[src/rtl/fsm_run_logger_if.sv]
// Record drain handshake between the run logger and its consumer.
// The logger drives valid/data, the consumer answers with ready.
interface fsm_run_logger_if #(
  parameter int LEN_W = 8
);
  logic             rec_valid;
  logic [LEN_W-1:0] rec_data;
  logic             rec_ready;

  modport master (output rec_valid, output rec_data, input rec_ready);
  modport slave  (input rec_valid, input rec_data, output rec_ready);
endinterface

[src/rtl/fsm_run_logger.sv]
// Measures each contiguous run of z high and queues the run lengths in a FIFO.
// Also counts run starts and flags records dropped while the FIFO is full.
module fsm_run_logger #(
  parameter int LEN_W = 8,
  parameter int DEPTH = 4,
  parameter int CNT_W = 16
) (
  input  logic                    Clock,
  input  logic                    Resetn,
  input  logic                    z,
  input  logic                    clr,
  fsm_run_logger_if.master        rec,
  output logic [CNT_W-1:0]        event_count,
  output logic                    overflow,
  output logic [$clog2(DEPTH):0]  fill
);

  localparam int AW = $clog2(DEPTH);
  localparam logic [AW:0] FULL_CNT = (AW + 1)'(DEPTH);

  typedef enum logic {IDLE, RUN} state_t;

  state_t           state, state_nxt;
  logic [LEN_W-1:0] len, len_nxt;
  logic             z_d;
  logic             start, push, pop, full, wr_en, drop, valid;
  logic [AW-1:0]    wr_ptr, rd_ptr;
  logic [LEN_W-1:0] mem [DEPTH];

  function automatic logic [LEN_W-1:0] sat_inc(input logic [LEN_W-1:0] v);
    return (&v) ? v : v + LEN_W'(1);
  endfunction

  // Run tracker: start on a rising z, count while high, emit a record on the fall
  always_comb begin
    state_nxt = state;
    len_nxt   = len;
    start     = 1'b0;
    push      = 1'b0;
    if (clr) begin
      state_nxt = IDLE;
      len_nxt   = '0;
    end else begin
      case (state)
        IDLE: begin
          if (z && !z_d) begin
            state_nxt = RUN;
            len_nxt   = LEN_W'(1);
            start     = 1'b1;
          end
        end
        RUN: begin
          if (z) begin
            len_nxt = sat_inc(len);
          end else begin
            push      = 1'b1;
            state_nxt = IDLE;
            len_nxt   = '0;
          end
        end
        default: state_nxt = IDLE;
      endcase
    end
  end

  assign valid = (fill != '0);
  assign full  = (fill == FULL_CNT);
  assign pop   = valid && rec.rec_ready && !clr;
  // A pop in the same cycle frees the slot, so a full FIFO still accepts the push
  assign wr_en = push && (!full || pop);
  assign drop  = push && full && !pop;

  assign rec.rec_valid = valid;
  assign rec.rec_data  = valid ? mem[rd_ptr] : '0;

  always_ff @(posedge Clock or negedge Resetn) begin
    if (!Resetn) begin
      state       <= IDLE;
      len         <= '0;
      z_d         <= 1'b0;
      event_count <= '0;
      overflow    <= 1'b0;
      fill        <= '0;
      wr_ptr      <= '0;
      rd_ptr      <= '0;
    end else begin
      state <= state_nxt;
      len   <= len_nxt;
      z_d   <= z;
      if (clr) begin
        event_count <= '0;
        overflow    <= 1'b0;
        fill        <= '0;
        wr_ptr      <= '0;
        rd_ptr      <= '0;
      end else begin
        if (start) event_count <= event_count + CNT_W'(1);
        if (drop) overflow <= 1'b1;
        if (wr_en) wr_ptr <= wr_ptr + AW'(1);
        if (pop) rd_ptr <= rd_ptr + AW'(1);
        if (wr_en && !pop) fill <= fill + (AW + 1)'(1);
        else if (pop && !wr_en) fill <= fill - (AW + 1)'(1);
      end
    end
  end

  always_ff @(posedge Clock) begin
    if (wr_en) mem[wr_ptr] <= len;
  end

endmodule

[src/flat_wrapper.sv]
// flat-port wrapper written by rule: the top's interface ports become plain ports
module fsm_run_logger_flat 
#(
  parameter int LEN_W = 8,
  parameter int DEPTH = 4,
  parameter int CNT_W = 16
)
  (Clock, Resetn, z, clr, event_count, overflow, fill, rec_rec_valid, rec_rec_data, rec_rec_ready);
  fsm_run_logger_if #(.LEN_W(LEN_W)) rec_i ();
  input  logic Clock;
  input  logic Resetn;
  input  logic z;
  input  logic clr;
  output logic [CNT_W-1:0] event_count;
  output logic overflow;
  output logic [$clog2(DEPTH):0] fill;
  output wire logic [$bits(rec_i.rec_valid)-1:0] rec_rec_valid;
  output wire logic [$bits(rec_i.rec_data)-1:0] rec_rec_data;
  input wire logic [$bits(rec_i.rec_ready)-1:0] rec_rec_ready;
  assign rec_rec_valid = rec_i.rec_valid;
  assign rec_rec_data = rec_i.rec_data;
  assign rec_i.rec_ready = rec_rec_ready;
  fsm_run_logger #(.LEN_W(LEN_W), .DEPTH(DEPTH), .CNT_W(CNT_W)) u_core (.Clock(Clock), .Resetn(Resetn), .z(z), .clr(clr), .rec(rec_i), .event_count(event_count), .overflow(overflow), .fill(fill));
endmodule
[config.mk]
export PLATFORM = ihp-sg13g2
export DESIGN_NAME = fsm_run_logger_flat
export DESIGN_NICKNAME = d
export VERILOG_FILES = /design/src/rtl/fsm_run_logger_if.sv /design/src/rtl/fsm_run_logger.sv /design/src/flat_wrapper.sv
export SDC_FILE = /design/constraint.sdc
export NUM_CORES = 1
export LEC_CHECK = 0
export ABC_AREA = 1
export BUFFER_PORTS_ARGS = -buffer_cell sg13g2_buf_2
export CORE_MARGIN = 17
export CORE_UTILIZATION = 45
export DETAILED_ROUTE_END_ITERATION = 12
export HOLD_SLACK_MARGIN = 0.15
export PLACE_DENSITY = 0.68
export RECOVER_POWER = 25
export SYNTH_ARGS = -nofsm -noshare
export SYNTH_HDL_FRONTEND = slang
export SYNTH_SLANG_ARGS = --single-unit
[constraint.sdc]
create_clock -name Clock -period 1.1 [get_ports Clock]
set_input_delay 0.11 -clock Clock [delete_from_list [all_inputs] [get_ports Clock]]
set_output_delay 0.11 -clock Clock [all_outputs]
set_load 0.02 [all_outputs]
=== Word level (Yosys, flattened, before mapping) ===
Memories as Yosys holds them, arrays and structs flattened.
Index checks and enable logic that the tools add are counted.
W data, S select, Z words.

* Output and inout port bits: 29
* RAM bits: 32
* Input bits: 5
* Memories: 1
* Register bits: 34

{| class="wikitable"
|+ Memories
! memory !! words !! bits a word !! read ports !! clocked after memory_dff !! wr ports !! RTL line !! source
|-
| u_core.mem || 4 || 8 || 1 || 0 || 1 || fsm_run_logger.sv:28 || <nowiki>logic [LEN_W-1:0] mem [DEPTH];</nowiki>
|}

* Multiplexer cells: 28
* Equal/unequal tests: 3
* $add $sub $neg: 6
* Bitwise logic cells: 1
* Reductions and logical operators: 22

{| class="wikitable"
|+ Operators with widths
! cell !! count
|-
| $mux W8 || 5
|-
| $mux W16 || 2
|-
| $add A16 B1 Y16 const B || 1
|-
| $pmux W8 S2 || 1
|-
| $mux W1 || 12
|-
| $mux W3 || 3
|-
| $add A8 B1 Y8 const B || 1
|-
| $logic_and A1 B1 Y1 || 8
|-
| $mux W2 || 4
|-
| $reduce_and A8 Y1 || 1
|-
| $reduce_bool A2 Y1 || 4
|-
| $reduce_bool A3 Y1 || 2
|-
| $logic_not A1 Y1 || 5
|-
| $add A2 B1 Y2 const B || 2
|-
| $ne A4 B4 Y1 const B || 1
|-
| $add A3 B1 Y3 const B || 1
|-
| $eq A3 B3 Y1 const B || 1
|-
| $ne A3 B2 Y1 const B || 1
|-
| $sub A3 B1 Y3 const B || 1
|-
| $pmux W1 S2 || 1
|-
| $reduce_and A2 Y1 || 1
|-
| $logic_or A1 B1 Y1 || 1
|-
| $not A1 Y1 || 1
|}

=== Depth between registers and ports, before layout ===
Gate-level depths: netlist (run 1).

* Depth after elaboration: 10
* Gate-level depth with buffers: 13
* Mapped depth without buffers: 13

=== Worst setup path after synthesis (run 1) ===
No wires, ideal clock.

* Path type: register to register
* Start point: register u_core.event_count[1]
* End point: register u_core.event_count[15]
* Data arrival time: 1176 ps
* Cell stages (with the launch flop): 9
* Slack: -194 ps
* Path through: dfrbpq_1 nand2_2 nor3_2 nand4_1 nor3_2 nand4_1 nor3_2 nand3_1 nor2b_1

* Cells in the longest elaborated chain, start to end: 3

{| class="wikitable"
|+ Ends and longest elaborated chain
! element !! RTL line !! source
|-
| start: declaration || fsm_run_logger.sv:13 || <nowiki>output logic [CNT_W-1:0] event_count,</nowiki>
|-
| start signal: assignment || fsm_run_logger.sv:97 || <nowiki>if (start) event_count <= event_count + CNT_W'(1);</nowiki>
|-
| $add A16 B1 Y16 || fsm_run_logger.sv:97 ||
|-
| $mux W16 || fsm_run_logger.sv:97 ||
|-
| $mux W16 || fsm_run_logger.sv:90 || <nowiki>if (clr) begin</nowiki>
|}

Every way passes these cells. The select of a mux whose other input is x is not followed.
A chain may end at the register's enable or synchronous reset.

=== Worst setup path in the final report (run 1) ===
* Start point: register u_core.event_count[1]
* End point: register u_core.event_count[12]

The elaborated chain is that of the path after synthesis.

==> flow_metrics.py, run 1 <==
metrics = {
    "status": {
        "outcome": "complete, but fails checks",
        "violations": "max-fanout violations, negative setup slack",
    },
    "placed_design": {
        "dp_cells": 499,
        "gp_congestion": 0.466,
        "dpl.hpwl_um": 7830,
        "portBuffers": 33,
    },
    "route": {
        "wl_per_cell_um": 19.9,
        "drc": 0,
        "drt_iter0_drc": 188,
        "wirelength_um": 11400,
        "vias": 3053,
        "dr_wl_metal4_um": 230,
        "first_pass_iters": 4,
        "post_drt_via_cell_ratio": 5.34,
        "metal2_length_um": 6550,
        "wl_metal3_um": 4620,
        "ant_nets": 0,
    },
    "sta": {
        "maxSlewViolCount": 0,
        "rsz0062_at_grt": "true",
        "fmax_mhz": 778,
        "relSlewSlack_pct": 90.5,
        "period_needed_ns": 1.28,
        "drv_fanout": 1,
        "fin_worst_skew_ns": 0.00427,
        "whs_ns": 0.167,
        "fin_ws_ns": -0.185,
        "setup_viol": 19,
        "tightestPinTransition_ns": 0.239,
        "post-route-period-util_pct": 117,
        "finalHoldViolations": 0,
    },
    "clock_network": {
        "cts_tree": "built",
        "clk_pin_slew_worst_paths_ns": 0.03,
        "cts_made_buffers": 17,
        "cts_buffer_depth": 2,
        "insertion_delay_ns": 0.34,
        "cts_max_level": 4,
        "cts-root-buf": "buf_4",
        "cts.sinks": 66,
    },
    "power": {
        "p_seq_share_pct": 54.9,
        "p_per_area_nw_per_um2": 755,
        "p_leak_uw": 0.316,
        "combPwrFrac_pct": 15.4,
        "internal_power_uw": 4970,
        "power.switching_uw": 1280,
        "p_clk_share_pct": 29.6,
        "swShare_pct": 20.5,
        "peakVddDrop_v": 0.0102,
    },
    "cells_and_area": {
        "stdcell_count": 572,
        "nFillCells": 588,
        "layout-drive-gt1-share_pct": 32.0,
        "nets": 565,
        "diodes": 0,
        "area_growth_syn_to_layout_pct": 43.0,
        "final_common_cell": "buf_1",
        "mostFrequentLayoutCells": "73 x buf_1, 55 x dfrbpq_1, 49 x buf_2",
    },
    "worst_setup_path": {
        "critical_path_class": "reg -> reg",
        "regToRegSetupSlack_ns": -0.18,
        "crit_arrival_ns": 1.50,
        "path_max_fanout": 3,
        "start_kind": "register",
        "endpoint_kind": "register",
        "required_ns": 1.32,
    },
    "die": {
        "num_rows": 29,
        "core_um2": 12400,
        "start_util_pct": 46.8,
        "ios": 34,
        "die_h_um": 147,
        "taps": 0,
        "fp.dieW_um": 147,
        "dieArea_um2": 21700,
    },
    "min_path": {
        "hp-class": "in -> reg",
    },
    "global_route": {
        "grt_pass1_wl_um": 18200,
        "grt_max_degree": 17,
        "grt_overflow": 0,
        "grt_pass1_vias": 3110,
        "antenna_found_initial": 0,
        "grt_usage_pct": 7.29,
    },
    "logic_synthesis": {
        "ys_types": 23,
        "synth-seq-area-share_pct": 55.9,
        "yosys_warnings": 1,
        "avgSynthCellArea_um2": 15.5,
        "synth_seq_cells": 66,
        "syn_inst": 373,
        "syn_area_um2": 5790,
    },
    "run": {
        "cap_violations": 0,
    },
}
worst max-delay path: stages (launching register included):
cell and delay [ns]:
dfrbpq_2 0.19, nand2_2 0.06, nor3_2 0.08, nand4_1 0.11, buf_2 0.12, nor3_2 0.09
nand4_1 0.13, buf_2 0.12, nor3_2 0.08, buf_2 0.10, buf_1 0.07, nor3_2 0.03
metrics by stage:
| step | total power [µW] | setup slack [ns] | TNS, ns | utilization [%] | area [µm²] |
|---|---|---|---|---|---|
| 5_1_grt | 6480 | -0.309 | -5.47 | 66.9 | 8270 |
| 4_1_cts | 6150 | -0.146 | -2.28 | 63.3 | 7830 |
| 3_5_place_dp | 4140 | -0.180 | -2.62 | 55.5 | 6860 |
| 6_report | 6250 | -0.185 | -1.21 | 66.9 | 8270 |
| 3_3_place_gp | 4130 | -0.124 | -0.610 | 55.5 | 6860 |
| 2_1_floorplan | 3870 | -0.189 | -0.873 | - | 6050 |
Yosys cell counts:
cell       n  area, µm²
a21o_1     1       12.7
a21oi_1   30        272
a22oi_1    2       21.7
and3_1     1       12.7
buf_1      5       36.3
buf_2      4       36.3
buf_4      4       58.1
dfrbpq_1  66       3230
inv_1     44        240
inv_2      4       29.0
nand2_1   49        356
nand2_2    1       10.9
nand2b_1  17        154
nand3_1   22        200
nand4_1    4       43.5
nor2_1    35        254
nor2_2     4       43.5
nor2b_1    7       63.5
nor3_1    19        172
nor3_2     6       98.0
o21ai_1   46        417
tiehi      1       7.26
xnor2_1    1       14.5
path summary, 6_finish.rpt:
check	from	endpoint	cells after the start
worst max-delay path	u_core.event_count[1]	u_core.event_count[12]	11
worst min-delay path	clr	u_core.overflow	5
worst max register to register	u_core.event_count[1]	u_core.event_count[12]	11
worst min register to register	u_core.mem[0][2]	u_core.mem[0][2]	2
max in group asynchronous	Resetn	u_core.wr_ptr[1]	4
min in group asynchronous	Resetn	u_core.len[1]	2
routing by layer:
layer	share of wire, %	global-route usage (%)	vias to the layer above
Metal1	-	-	1641
Metal2	57	18.4	1351
Metal3	41	11.6	59
Metal4	2.0	0	2
Metal5	0.044	0	-
cell type report:
class,count,area (µm²),area share (%)
clock buffer,17,392,4.74
clock inverter,14,76.2,0.921
inverter,48,312,3.77
multi-input combinational,245,2410,29.1
sequential,66,3250,39.3
tie,32,232,2.81
timing repair buffer,150,1600,19.4
what timing repair did:
action | CTS | global route
pin swaps | 24 | 25
resized for setup | 57 | 62
endpoints found under the setup margin | 55 | 63
hold endpoints to repair | 28 | 11
hold buffers | 5 | 4
setup buffers | 22 | 18
cells by family (layout without fill, tap and decap cells):
group / Yosys count / count (layout) / synth area share [%]
buffers and inverters: 61 / 229 / 6.90
AND/OR/NAND/NOR: 165 / 165 / 24.3
other: 1 / 32 / 0.125
XOR/XNOR: 1 / 1 / 0.251
AO/OA/AOI/OAI: 79 / 79 / 12.5
flip-flops: 66 / 66 / 55.9
power by group through the flow:
stage / Combinational (µW) / Sequential [µW] / Clock, µW
2_1_floorplan: 405 / 3470 / 0
3_3_place_gp: 682 / 3450 / 0
3_5_place_dp: 690 / 3450 / 0
4_1_cts: 838 / 3420 / 1890
5_1_grt: 1060 / 3440 / 1980
6_report: 964 / 3430 / 1850
registers in the layout (all words and copies together) (netlist names):
signal,cells
u_core.event_count,16
u_core.rd_ptr,2
u_core.mem,32
u_core.wr_ptr,2
u_core.len,8
u_core.overflow,1
u_core.z_d,1
u_core.fill,3
u_core.state,1
(Power assumes the default switching activity.)
==> run 2, diff against run 1 <==
CORE_MARGIN = 25   (was 17)
==> run 2 against run 1 <==
Net effect:
- the run still ends with max-fanout violations, negative setup slack unresolved
- clock power about the same
- total power increased by 0.62%
- critical path type unchanged
- wire length increased by 0.78%
- combinational power increased by 8%
- register-to-register slack improved by 0.04 ns
- sequential share of layout area decreased by 0.16 points
- critical path depth decreased by 1
- largest cell class unchanged
- cell count increased by 0.17%
==> flow_metrics.py, run 2 (synthesis results as in run 1) <==
metrics = {
    "die": {
        "core_um2": 12400,
        "num_rows": 29,
        "ios": 34,
        "taps": 0,
        "start_util_pct": 46.8,
        "dieArea_um2": 26700,
        "die_h_um": 163,
        "fp.dieW_um": 163,
    },
    "cells_and_area": {
        "nets": 566,
        "nFillCells": 581,
        "finish.instance_area_um2": 8300,
        "top_regs": "u_core.mem x32, u_core.event_count x16, u_core.len x8",
        "area_growth_syn_to_layout_pct": 43.4,
        "final_common_cell": "buf_1",
        "mostFrequentLayoutCells": "81 x buf_1, 57 x dfrbpq_1, 46 x o21ai_1",
        "largest_reg_flops": 32,
        "layout-drive-gt1-share_pct": 30.0,
        "diodes": 0,
        "regMostFlops": "u_core.mem",
    },
    "global_route": {
        "grt_pass1_wl_um": 17600,
        "grt_max_degree": 17,
        "antenna_found_initial": 0,
        "grt_usage_pct": 5.84,
        "grt_overflow": 0,
        "grt_pass1_vias": 2914,
    },
    "min_path": {
        "hp-class": "in -> reg",
    },
    "worst_setup_path": {
        "path_depth": 10,
        "timing.rr.end": "u_core.event_count[12]",
        "critical_path_class": "reg -> reg",
        "critPathMaxStageDelay_ns": 0.19,
        "worstReg2RegStart": "u_core.event_count[0]",
        "crit_end": "u_core.event_count[12]",
        "endpoint_kind": "register",
        "rr_worst_depth": 10,
        "startpoint": "u_core.event_count[0]",
        "required_ns": 1.29,
        "crit_arrival_ns": 1.43,
        "path_max_fanout": 3,
        "crit_chain": "nand2_2 -> nor3_2 -> nand4_1 -> buf_2 -> nor3_2 -> nand4_1 -> buf_1 -> nor2_2 -> nor2_1 -> nor3_1",
        "critical_path.top_delay_family": "simple AND/OR/NAND/NOR gates",
        "start_kind": "register",
        "critPathBufInv": 2,
        "crit_path_top_delay_cell": "dfrbpq_2",
        "regToRegSetupSlack_ns": -0.14,
    },
    "sta": {
        "fmax_mhz": 806,
        "finalHoldViolations": 0,
        "fin_ws_ns": -0.140,
        "post-route-period-util_pct": 113,
        "maxSlewViolCount": 0,
        "tightestPinTransition_ns": 0.245,
        "setup_viol": 57,
        "relSlewSlack_pct": 90.2,
        "rsz0062_at_grt": "true",
        "fin_worst_skew_ns": 0.00507,
        "drv_fanout": 1,
        "tns_ns": -2.81,
        "period_needed_ns": 1.24,
    },
    "route": {
        "metal2_length_um": 6590,
        "ant_nets": 0,
        "drc": 0,
        "vias": 2979,
        "dr_wl_metal4_um": 275,
        "wl_metal3_um": 4640,
        "drt_iter0_drc": 159,
        "post_drt_via_cell_ratio": 5.20,
        "routed.top_layer": "Metal4",
        "first_pass_iters": 4,
        "wl_per_cell_um": 20.1,
        "wirelength_um": 11500,
    },
    "clock_network": {
        "cts_made_buffers": 17,
        "cts_tree": "built",
        "insertion_delay_ns": 0.33,
        "cts.sinks": 66,
        "cts_buffer_depth": 2,
        "cts_max_level": 4,
        "clk_pin_slew_worst_paths_ns": 0.03,
        "cts-root-buf": "buf_4",
    },
    "placed_design": {
        "portBuffers": 33,
        "gp_congestion": 0.485,
        "placed_cell_area_um2": 6910,
        "dpl.hpwl_um": 8090,
    },
    "status": {
        "violations": "max-fanout violations, negative setup slack",
        "outcome": "complete, but fails checks",
    },
    "power": {
        "internal_power_uw": 5000,
        "p_leak_uw": 0.317,
        "power.switching_uw": 1290,
        "combPwrFrac_pct": 16.5,
        "swShare_pct": 20.5,
        "p_clk_share_pct": 29.0,
        "p_per_area_nw_per_um2": 758,
        "p_seq_share_pct": 54.5,
        "peakVddDrop_v": 0.0183,
    },
    "run": {
        "cap_violations": 0,
    },
}
## run 2: changes by cell type in the layout (fill, tap and decap cells not counted), sizes merged
cell / change
buf: +3
dlygate4sd3: -2
## run 2: stage by stage
stage	cells	setup WS [ns]	hold WS, ns	util (%)	power, µW
after floorplan	404	-0.189	0.142	-	3870
after global placement	506	-0.128	0.232	55.9	4160
after detailed placement	506	-0.175	0.232	55.9	4170
after CTS	564	-0.146	0.169	63.6	6180
after global routing	573	-0.268	0.201	67.1	6530
final	573	-0.140	0.191	67.1	6290
## run 2: layout make-up
type | instances | area, µm² | share of cell area (%)
Sequential cell | 66 | 3250 | 39.2
Clock inverter | 14 | 76.2 | 0.918
Clock buffer | 17 | 392 | 4.72
Timing Repair Buffer | 151 | 1640 | 19.8
Multi-Input combinational cell | 245 | 2390 | 28.8
Inverter | 48 | 314 | 3.78
Tie cell | 32 | 232 | 2.80
## run 2: worst register-to-register path, delay by kind of cell, from the launching register on
family	cells	stage delay [ns]
buf+inv	2	0.24
flops	1	0.19
simple gates	8	0.69
## run 2: what timing repair did
action                     in CTS  in global routing
setup buffers                  22                 11
resized for setup              46                 62
hold endpoints to repair       21                  0
setup endpoints to repair      60                 61
hold buffers                    6                  0
pin swaps                      22                 27
## run 2: power groups by stage
stage                     clock network (µW)  logic, µW  registers [µW]
after global routing                    1960       1140            3430
final                                   1820       1040            3430
after global placement                     0        716            3440
after CTS                               1860        903            3420
after floorplan                            0        405            3470
after detailed placement                   0        726            3440
## run 2: worst min path at each step
stage                     from                     to  slack [ns]  cells past startpoint
final                        z  u_core.event_count[3]        0.19                      6
after global routing         z  u_core.event_count[3]        0.20                      6
after CTS                    z          u_core.len[6]        0.17                      5
after detailed placement     z             u_core.z_d        0.23                      1
after global placement       z             u_core.z_d        0.23                      1
after floorplan              z             u_core.z_d        0.14                      0
## run 2: layer usage
metal   track usage, %  up-vias
Metal1               -     1634
Metal2            15.1     1287
Metal3            8.96       58
Metal4          0.0171        0
Metal5               0        -
==> run 3, diff against run 2 <==
CTS_BUF_LIST = sg13g2_buf_2   (was not set)
==> run 3 against run 2 <==
Net effect:
- the run still ends with max-fanout violations, negative setup slack unresolved
- sequential power hardly changed
- cell count stayed put
- die area stayed put
- clock power is 50% lower
- global-route usage is 0.094 points higher
- non-clock buffer count stayed put
- maximum frequency is 1.6% lower
- critical endpoint unchanged
- largest cell class unchanged
==> flow_metrics.py, run 3 (synthesis results as in run 1) <==
metrics = {
    "clock_network": {
        "cts_max_level": 4,
        "insertion_delay_ns": 0.33,
        "cts_buffer_depth": 2,
        "cts.sinks": 66,
        "cts_made_buffers": 17,
        "cts-root-buf": "buf_2",
        "clk_pin_slew_worst_paths_ns": 0.06,
        "cts_tree": "built",
    },
    "cells_and_area": {
        "final_util_pct": 66.2,
        "regMostFlops": "u_core.mem",
        "stdcell_count": 573,
        "diodes": 0,
        "largest_reg_flops": 32,
        "nFillCells": 589,
        "final_common_cell": "buf_1",
        "top_regs": "u_core.mem x32, u_core.event_count x16, u_core.len x8",
        "nets": 566,
        "layout-drive-gt1-share_pct": 33.9,
        "mostFrequentLayoutCells": "77 x buf_1, 57 x dfrbpq_1, 55 x buf_2",
        "area_growth_syn_to_layout_pct": 41.5,
    },
    "global_route": {
        "grt_overflow": 0,
        "grt_usage_pct": 5.94,
        "grt_max_degree": 17,
        "antenna_found_initial": 0,
        "grt_pass1_wl_um": 17700,
        "grt_pass1_vias": 2935,
    },
    "worst_setup_path": {
        "required_ns": 1.30,
        "endpoint_kind": "register",
        "crit_arrival_ns": 1.46,
        "critical_path_class": "reg -> reg",
        "path_max_fanout": 3,
        "start_kind": "register",
    },
    "sta": {
        "period_needed_ns": 1.26,
        "fin_worst_skew_ns": 0.00758,
        "setup_viol": 57,
        "post-route-period-util_pct": 115,
        "rsz0062_at_grt": "true",
        "fin_ws_ns": -0.160,
        "fmax_mhz": 794,
        "drv_fanout": 1,
        "maxSlewViolCount": 0,
        "relSlewSlack_pct": 90.0,
        "tightestPinTransition_ns": 0.251,
        "whs_ns": 0.192,
        "finalHoldViolations": 0,
        "tns_ns": -3.13,
    },
    "route": {
        "wl_metal3_um": 4680,
        "drc": 0,
        "wirelength_um": 11800,
        "routed.top_layer": "Metal4",
        "dr_wl_metal4_um": 357,
        "first_pass_iters": 4,
        "wl_per_cell_um": 20.5,
        "ant_nets": 0,
        "drt_iter0_drc": 206,
        "vias": 3068,
        "metal2_length_um": 6730,
        "post_drt_via_cell_ratio": 5.35,
    },
    "status": {
        "outcome": "complete, but fails checks",
        "violations": "max-fanout violations, negative setup slack",
    },
    "placed_design": {
        "portBuffers": 33,
        "gp_congestion": 0.485,
        "dp_cells": 506,
        "dpl.hpwl_um": 8090,
    },
    "die": {
        "dieArea_um2": 26700,
        "fp.dieW_um": 163,
        "num_rows": 29,
        "taps": 0,
        "core_um2": 12400,
        "die_h_um": 163,
        "ios": 34,
        "start_util_pct": 46.8,
    },
    "power": {
        "p_per_area_nw_per_um2": 664,
        "p_leak_uw": 0.320,
        "peakVddDrop_v": 0.00885,
    },
    "run": {
        "cap_violations": 0,
    },
    "min_path": {
        "hp-class": "in -> reg",
    },
}
[run 3: final cells by class]
class                      instances  area [µm²]  share of cell area [%]
clock buffer                      17         154                    1.88
clock inverter                    14        76.2                   0.931
inverter                          48         312                    3.81
multi-input combinational        245        2470                    30.1
sequential                        66        3250                    39.7
tie                               32         232                    2.84
timing repair buffer             151        1690                    20.7
[run 3: metrics by stage]
stage	worst slack [ns]	area [µm²]	total power, µW
finish	-0.160	8190	5440
global route	-0.285	8190	5660
CTS	-0.152	7620	5220
detailed placement	-0.175	6910	4170
global placement	-0.128	6910	4160
floorplan	-0.189	6050	3870
[run 3: critical path: stages (launching register included)]
cell,delay [ns]
dfrbpq_2,0.20
nand2_2,0.06
nor3_2,0.09
nand4_1,0.10
buf_2,0.12
nor3_2,0.08
nand4_1,0.17
buf_1,0.12
nor2_2,0.06
nor2_1,0.04
nor3_1,0.10
[run 3: path summary, 6_finish.rpt]
kind,startpoint,endpoint,slack (ns),cells past startpoint
hold reg to reg,u_core.mem[1][6],u_core.mem[1][6],0.29,2
setup reg to reg,u_core.event_count[0],u_core.event_count[12],-0.16,10
hold / removal,clr,u_core.wr_ptr[0],0.19,6
max in group asynchronous,Resetn,u_core.fill[1],0.37,3
min in group asynchronous,Resetn,u_core.event_count[1],0.43,2
setup / recovery,u_core.event_count[0],u_core.event_count[12],-0.16,10
[run 3: timing repair]
item | CTS | global route
setup endpoints to repair | 60 | 62
hold endpoints to repair | 20 | 0
pin swaps | 22 | 23
hold buffers | 6 | 0
setup buffers | 21 | 14
resized for setup | 45 | 89
[run 3: power by group]
part           total, µW  internal (µW)  switching [µW]
registers           3400           3350            52.1
logic               1120            555             569
clock network        909            338             571
[run 3: layer usage]
| metal | global-route usage, % | up-vias |
|---|---|---|
| Metal1 | - | 1629 |
| Metal2 | 15.5 | 1368 |
| Metal3 | 8.99 | 71 |
| Metal4 | 0.0171 | 0 |
| Metal5 | 0 | - |
